==> src/rtl/seg_pkg.sv <==
// rtl/seg_pkg.sv - shared types, glyph table and segment constants for the seven-segment scan driver
// Contents:
//   state_t    conversion FSM state (IDLE, CONVERT, COMMIT)
//   SEG_BLANK  all segments off (active-low)
//   SEG_DASH   only segment g lit (active-low)
//   glyph()    nibble to active-low {g,f,e,d,c,b,a} pattern
package seg_pkg;

    typedef enum logic [1:0] {
        ST_IDLE,
        ST_CONVERT,
        ST_COMMIT
    } state_t;

    localparam logic [6:0] SEG_BLANK = 7'h7F;
    localparam logic [6:0] SEG_DASH  = 7'h3F;

    // A decimal display register can never legally hold a nibble above 9;
    // should one appear, show a dash rather than a misleading hex letter.
    function automatic logic [6:0] glyph(input logic [3:0] digit, input logic hex);
        logic [6:0] g;
        case (digit)
            4'h0:    g = 7'h40;
            4'h1:    g = 7'h79;
            4'h2:    g = 7'h24;
            4'h3:    g = 7'h30;
            4'h4:    g = 7'h19;
            4'h5:    g = 7'h12;
            4'h6:    g = 7'h02;
            4'h7:    g = 7'h78;
            4'h8:    g = 7'h00;
            4'h9:    g = 7'h10;
            4'hA:    g = 7'h08;
            4'hB:    g = 7'h03;
            4'hC:    g = 7'h46;
            4'hD:    g = 7'h21;
            4'hE:    g = 7'h06;
            default: g = 7'h0E;
        endcase
        if (!hex && digit > 4'd9) begin
            g = SEG_DASH;
        end
        return g;
    endfunction

endpackage

==> src/rtl/bin_to_bcd_seq.sv <==
// rtl/bin_to_bcd_seq.sv - sequential double-dabble binary to BCD converter with hex pass-through
// Ports:
//   clk, rst_n  clock, asynchronous active-low reset
//   start       one-cycle pulse: capture din and hex_mode, begin conversion
//   din         binary value
//   hex_mode    1 = digits are raw nibbles of din, 0 = decimal conversion
//   done        high during the cycle whose closing edge performs the final shift
//   bcd         NUM_DIGITS packed 4-bit digits, digit 0 in the low nibble
//   ovf         value does not fit in NUM_DIGITS digits (sticky per conversion)
module bin_to_bcd_seq #(
    parameter int DATA_W     = 16,
    parameter int NUM_DIGITS = 4
) (
    input  logic                    clk,
    input  logic                    rst_n,
    input  logic                    start,
    input  logic [DATA_W-1:0]       din,
    input  logic                    hex_mode,
    output logic                    done,
    output logic [4*NUM_DIGITS-1:0] bcd,
    output logic                    ovf
);

    localparam int BW = 4 * NUM_DIGITS;
    localparam int WW = (DATA_W > BW) ? DATA_W : BW;
    localparam int CW = $clog2(DATA_W);

    logic [DATA_W-1:0] sreg;
    logic [BW-1:0]     bcd_r;
    logic [BW-1:0]     adj;
    logic [WW-1:0]     din_w;
    logic [CW-1:0]     cnt;
    logic              running;
    logic              hex_r;
    logic              ovf_r;

    assign din_w = WW'(din);
    assign done  = running && (cnt == CW'(DATA_W - 1));
    assign bcd   = bcd_r;
    assign ovf   = ovf_r;

    always_comb begin
        adj = bcd_r;
        for (int i = 0; i < NUM_DIGITS; i++) begin
            if (bcd_r[4*i +: 4] >= 4'd5) begin
                adj[4*i +: 4] = bcd_r[4*i +: 4] + 4'd3;
            end
        end
    end

    // Hex results are loaded at start; the counter still runs DATA_W cycles
    // so both modes complete with identical latency.
    always_ff @(posedge clk or negedge rst_n) begin
        if (!rst_n) begin
            sreg    <= '0;
            bcd_r   <= '0;
            cnt     <= '0;
            running <= 1'b0;
            hex_r   <= 1'b0;
            ovf_r   <= 1'b0;
        end else if (start) begin
            sreg    <= din;
            cnt     <= '0;
            running <= 1'b1;
            hex_r   <= hex_mode;
            if (hex_mode) begin
                bcd_r <= din_w[BW-1:0];
                ovf_r <= |(din_w >> BW);
            end else begin
                bcd_r <= '0;
                ovf_r <= 1'b0;
            end
        end else if (running) begin
            cnt  <= cnt + 1'b1;
            sreg <= sreg << 1;
            if (!hex_r) begin
                // A 1 leaving the top digit means the value needs another digit.
                bcd_r <= {adj[BW-2:0], sreg[DATA_W-1]};
                ovf_r <= ovf_r | adj[BW-1];
            end
            if (done) begin
                running <= 1'b0;
            end
        end
    end

endmodule

==> src/rtl/seg_scan_driver.sv <==
// rtl/seg_scan_driver.sv - multiplexed seven-segment driver with decimal/hex conversion and commit
// Ports:
//   clk, rst_n  clock, asynchronous active-low reset
//   num         binary value to display
//   load        one-cycle request to capture num (ignored while busy)
//   hex_mode    sampled with load: 1 = hex, 0 = decimal
//   blank_lz    live: blank leading zero digits (digit 0 always shown)
//   busy        conversion in progress
//   an          active-low one-hot digit enables, an[0] = rightmost digit
//   seg         active-low segments {g,f,e,d,c,b,a}
//   ovf         displayed value does not fit; all digits show a dash
module seg_scan_driver
    import seg_pkg::*;
#(
    parameter int NUM_DIGITS  = 4,
    parameter int DATA_W      = 16,
    parameter int REFRESH_DIV = 100000
) (
    input  logic                  clk,
    input  logic                  rst_n,
    input  logic [DATA_W-1:0]     num,
    input  logic                  load,
    input  logic                  hex_mode,
    input  logic                  blank_lz,
    output logic                  busy,
    output logic [NUM_DIGITS-1:0] an,
    output logic [6:0]            seg,
    output logic                  ovf
);

    localparam int BW = 4 * NUM_DIGITS;
    localparam int PW = $clog2(REFRESH_DIV);
    localparam int IW = $clog2(NUM_DIGITS);

    state_t        state;
    logic          run;
    logic [BW-1:0] disp;
    logic          disp_hex;
    logic          conv_hex;
    logic [PW-1:0] pre;
    logic [IW-1:0] idx;

    logic          start;
    logic          conv_done;
    logic [BW-1:0] conv_bcd;
    logic          conv_ovf;
    logic [3:0]    digit;
    logic          lead_zero;

    // run stays low through the first edge after reset release, so that edge
    // can neither accept a load nor light a digit.
    assign start = run && (state == ST_IDLE) && load;

    bin_to_bcd_seq #(
        .DATA_W     (DATA_W),
        .NUM_DIGITS (NUM_DIGITS)
    ) u_conv (
        .clk      (clk),
        .rst_n    (rst_n),
        .start    (start),
        .din      (num),
        .hex_mode (hex_mode),
        .done     (conv_done),
        .bcd      (conv_bcd),
        .ovf      (conv_ovf)
    );

    always_ff @(posedge clk or negedge rst_n) begin
        if (!rst_n) begin
            state    <= ST_IDLE;
            run      <= 1'b0;
            busy     <= 1'b0;
            ovf      <= 1'b0;
            disp     <= '0;
            disp_hex <= 1'b0;
            conv_hex <= 1'b0;
        end else begin
            run <= 1'b1;
            case (state)
                ST_IDLE: begin
                    if (start) begin
                        state    <= ST_CONVERT;
                        busy     <= 1'b1;
                        conv_hex <= hex_mode;
                    end
                end
                ST_CONVERT: begin
                    if (conv_done) begin
                        state <= ST_COMMIT;
                    end
                end
                ST_COMMIT: begin
                    disp     <= conv_bcd;
                    ovf      <= conv_ovf;
                    disp_hex <= conv_hex;
                    busy     <= 1'b0;
                    state    <= ST_IDLE;
                end
                default: begin
                    state <= ST_IDLE;
                    busy  <= 1'b0;
                end
            endcase
        end
    end

    always_ff @(posedge clk or negedge rst_n) begin
        if (!rst_n) begin
            pre <= '0;
            idx <= '0;
        end else if (pre == PW'(REFRESH_DIV - 1)) begin
            pre <= '0;
            idx <= (idx == IW'(NUM_DIGITS - 1)) ? '0 : idx + 1'b1;
        end else begin
            pre <= pre + 1'b1;
        end
    end

    // A digit is a leading zero when it and every digit above it are zero.
    assign digit     = disp[{idx, 2'b00} +: 4];
    assign lead_zero = ((disp >> {idx, 2'b00}) == '0);

    always_comb begin
        an  = '1;
        seg = SEG_BLANK;
        if (run) begin
            an = ~(NUM_DIGITS'(1) << idx);
            if (ovf) begin
                seg = SEG_DASH;
            end else if (blank_lz && (idx != '0) && lead_zero) begin
                seg = SEG_BLANK;
            end else begin
                seg = glyph(digit, disp_hex);
            end
        end
    end

endmodule

==> config.mk <==
export PLATFORM = ihp-sg13g2
export DESIGN_NAME = seg_scan_driver
export DESIGN_NICKNAME = d
export VERILOG_FILES = /design/src/rtl/seg_pkg.sv /design/src/rtl/bin_to_bcd_seq.sv /design/src/rtl/seg_scan_driver.sv
export SDC_FILE = /design/constraint.sdc
export NUM_CORES = 1
export LEC_CHECK = 0
export ABC_CLOCK_PERIOD_IN_PS = 1500
export BUFFER_PORTS_ARGS = -buffer_cell sg13g2_buf_4
export CAP_MARGIN = 10
export CORE_MARGIN = 20
export CORE_UTILIZATION = 61
export CTS_BUF_LIST = sg13g2_buf_4
export CTS_CLUSTER_DIAMETER = 30
export DETAILED_ROUTE_END_ITERATION = 12
export PLACE_DENSITY = 0.84
export SYNTH_ARGS = -nofsm -noshare
export SYNTH_HDL_FRONTEND = slang
export SYNTH_SLANG_ARGS = --single-unit
==> constraint.sdc <==
create_clock -name clk -period 1.5 [get_ports clk]
set_input_delay 0.15 -clock clk [delete_from_list [all_inputs] [get_ports clk]]
set_output_delay 0.15 -clock clk [all_outputs]
set_load 0.05 [all_outputs]
==> key figures <==
Pwr
  • Sequential Power Share: a little under three fifths
  • Internal power: 5.242 mW
  • Comb power frac: slightly above 30%
  • Maximum vdd drop: slightly below 9 mV
  • Leakage: between 200 and 250 nW
  • Clock power share: roughly an eighth
  • PwrDens: approximately 850 mW/mm²
  • Switching power: roughly 2.1 mW
  • Sw frac: between 20% and 30%

Floorplan
  • Top Ports: 34
  • Site Rows: 28
  • Tapcell Cnt: 0
  • Area of the core: 0.01174 mm²
  • Die area: between 0.02 and 0.025 mm²
  • Die Y: roughly 150 µm
  • Die Width: around 150 µm
  • Starting Density: 64.42%

Layout
  • # fillers: approximately 500
  • Area of the multi-input gates: 0.003344 mm²
  • Post-route cell area: between 0.008 and 0.009 mm²
  • Register area: 0.003928 mm²
  • Ant. Diodes: 0
  • Nets: 562
  • Fraction of layout cells with a size suffix above 1: between 10 and 15%
  • Area grow syn2layout: 14.21%
  • Post-Route Utilization: roughly 74%

GRT
  • Total global routing track utilization: under 10%
  • Vias in the first global route: ~3300
  • Gr ovfl total: 0
  • Metal4 GRT Util: less than 1%
  • GRT Metal3 Usage: 11.23%
  • Initial antenna violation count: 0
  • First-pass GRT wire length: 20200 µm
  • Largest net degree at the start of global routing: 17
  • Global Route Metal2 Usage: 19.82%
  • GRT Max-Usage Layer: Metal2

Timing
  • Period utilization: 112.4%
  • Min cycle time layout: around 1.7 ns
  • RSZ-0062 raised after global routing: true
  • Fmax: approximately 0.6 GHz
  • Layout Skew: ~0.0065 ns
  • PnR worst setup slack: -0.1854 ns
  • Worst slew pin tran: 0.2431 ns
  • Final setup viols: 7
  • Final Max Slew Viols: 0
  • Max-fanout violation count: 1
  • Hold Vio Cnt, Final: 0
  • Slew HR: approximately 90%

Synthesis
  • Share of the synthesized area in the top cell type: about half
  • Sequential-to-total area share from yosys stat: about half
  • Synthesized instance count: between 400 and 500
  • Mapped Area: between 0.007 and 0.008 mm²
  • Post-Syn Nets: approximately 470
  • Cell taking the most area after synthesis: dfrbpq_1
  • Syn Area/Cell: between 15 and 20 µm²
  • Yosys reg bits: 80
  • Synth top area cells: dfrbpq_1, o21ai_1, a21oi_1
  • Syn. warnings: 1
  • Unique masters post-synth: 31

Placed design
  • Routability cong.: slightly above 0.5
  • HPWL after DPL: 9758 µm
  • IO buf count: 33
  • Post-DP Area: 0.008265 mm²

Clocking
  • Total clock sinks: 80
  • Root buffer cell: buf_4
  • Worst-path clk slew: 0.04 ns
  • Deepest clock path buffer count: 2
  • CTS H-tree lvls: 4
  • Num CTS Buffers: 17
  • CTS tree: done
  • Clk Latency, worst-skew pair: 0.28 ns

Drt
  • Drt pass-1 iters: 4
  • DR iter-0 viols: around 170
  • Remaining antenna violation count after routing: 0
  • Vias per inst: ~6.3
  • Vias after detailed routing: around 3400
  • DRC viols: 0
  • Drt wl/cell: ~24 µm
  • Routed WL: roughly 13000 µm

Critical path
  • Startpoint types: flip-flop
  • Worst Path Required: around 1.4 ns
  • Worst-path maximum fanout: 6
  • CP arrival: 1.54 ns
  • CP Capture Type: output port
  • Crit Path Class: reg -> out

Run status
  • Status: finished with violations
  • Violations in the final reports: fanout limit, setup timing

Min path
  • Tightest Hold Check Type: in -> reg

Run
  • Max-Cap Viols: 0
[cell families (layout without fill, tap and decap cells)]
group           Yosys count  in the layout  synth area share (%)
compound gates          112            112                 13.99
xor+xnor                 26             26                 4.992
simple gates            169            169                 19.25
flops                    80             80                 51.84
mux                      20             20                 5.856
buf+inv                  43            131                 3.984
other cells               1              1               0.09600
[path summary, 6_finish.rpt]
path	slack, ns	start	end	cells after the start
max in group asynchronous	0.93	rst_n	pre[7]	3
hold / removal	0.02	num[15]	u_conv.sreg[15]	3
hold reg to reg	0.29	pre[4]	pre[4]	1
setup reg to reg	0.16	pre[0]	idx[1]	6
setup / recovery	-0.19	idx[0]	seg[1]	7
min in group asynchronous	0.06	rst_n	u_conv.sreg[14]	1
[stage by stage]
step	worst slack, ns	hold slack, ns	setup TNS, ns	power [mW]	cells
final	-0.1854	0.02276	-1.010	7.307	539
after global routing	-0.2946	0.004894	-1.741	7.663	539
after CTS	-0.1571	0.007979	-0.9445	7.264	534
after detailed placement	0.06419	0.2763	0	6.363	514
after global placement	0.1249	0.2719	0	6.224	514
after floorplan	0.02674	0.2456	0	5.687	451
[cell usage in the layout, fill, tap and decap left out, types with 2 or more instances in the layout]
master / Yosys / final
a21o_1: 4 / 4
a21oi_1: 45 / 45
a221oi_1: 2 / 2
a22oi_1: 9 / 9
and2_1: 22 / 22
and3_1: 2 / 2
and4_1: 2 / 2
buf_1: 25 / 61
buf_2: 6 / 6
buf_4: 0 / 47
buf_8: 0 / 4
dfrbpq_1: 80 / 75
dfrbpq_2: 0 / 5
inv_1: 12 / 12
mux2_1: 16 / 16
mux4_1: 4 / 4
nand2_1: 47 / 47
nand2b_1: 11 / 11
nand3_1: 20 / 20
nand3b_1: 2 / 2
nand4_1: 7 / 7
nor2_1: 37 / 37
nor2_2: 2 / 2
nor2b_1: 3 / 3
nor3_1: 2 / 2
nor4_1: 3 / 2
nor4_2: 1 / 2
o21ai_1: 52 / 52
or2_1: 6 / 6
xnor2_1: 14 / 14
xor2_1: 12 / 12
[timing repair]
item / in CTS / in global routing
hold buffers: 0 / 1
setup endpoints to repair: 7 / 7
pin swaps: 1 / 5
hold endpoints to repair: 0 / 1
resized for setup: 7 / 7
setup buffers: 3 / 4
[per-layer routing]
layer	vias to the layer above	wire [µm]
Metal1	1801	-
Metal2	1510	6897
Metal3	96	5288
Metal4	0	542
Metal5	-	0
[power by group through the flow]
| stage | logic, mW | clock network, mW | registers, mW |
|---|---|---|---|
| 2_1_floorplan | 1.61 | 0 | 4.07 |
| 3_3_place_gp | 2.02 | 0 | 4.20 |
| 3_5_place_dp | 2.14 | 0 | 4.22 |
| 4_1_cts | 2.20 | 0.869 | 4.19 |
| 5_1_grt | 2.47 | 0.939 | 4.26 |
| 6_report | 2.26 | 0.852 | 4.20 |
[cells in the mapped netlist (all sizes together)]
cell type	instances
xor2	12
nor4	4
nor3	3
a22oi	9
a221oi	2
tiehi	1
nand3	20
nand2b	11
nand2	47
or2	6
nand4	7
dfrbpq	80
nor2	39
and4	3
o21ai	52
inv	12
mux2	16
mux4	4
a21oi	45
nand3b	2
buf	31
and3	2
and2	22
xnor2	14
nor2b	3
a21o	4
[area by class of cell]
cell class                      count  share of cell area, %
Sequential cell                    80                  45.49
Multi-Input combinational cell    327                  38.73
Timing Repair Buffer              102                  12.08
Clock buffer                       17                  2.858
Inverter                           12                 0.7565
Tie cell                            1                0.08405
[registers in the layout, indices dropped and copies added, names as in the netlist]
signal          count
u_conv.sreg        16
state               2
disp_hex            1
idx                 2
ovf                 1
pre                17
disp               16
conv_hex            1
u_conv.bcd         16
u_conv.cnt          4
u_conv.running      1
run                 1
u_conv.ovf          1
busy                1
[worst max-delay path: stages, from the launching register on]
cell      delay (ns)
dfrbpq_2        0.25
buf_2           0.14
mux2_1          0.17
o21ai_1         0.16
nand2_1         0.14
and3_1          0.12
o21ai_1         0.11
buf_4           0.16
No activity file was read; power rests on OpenSTA's default activity.
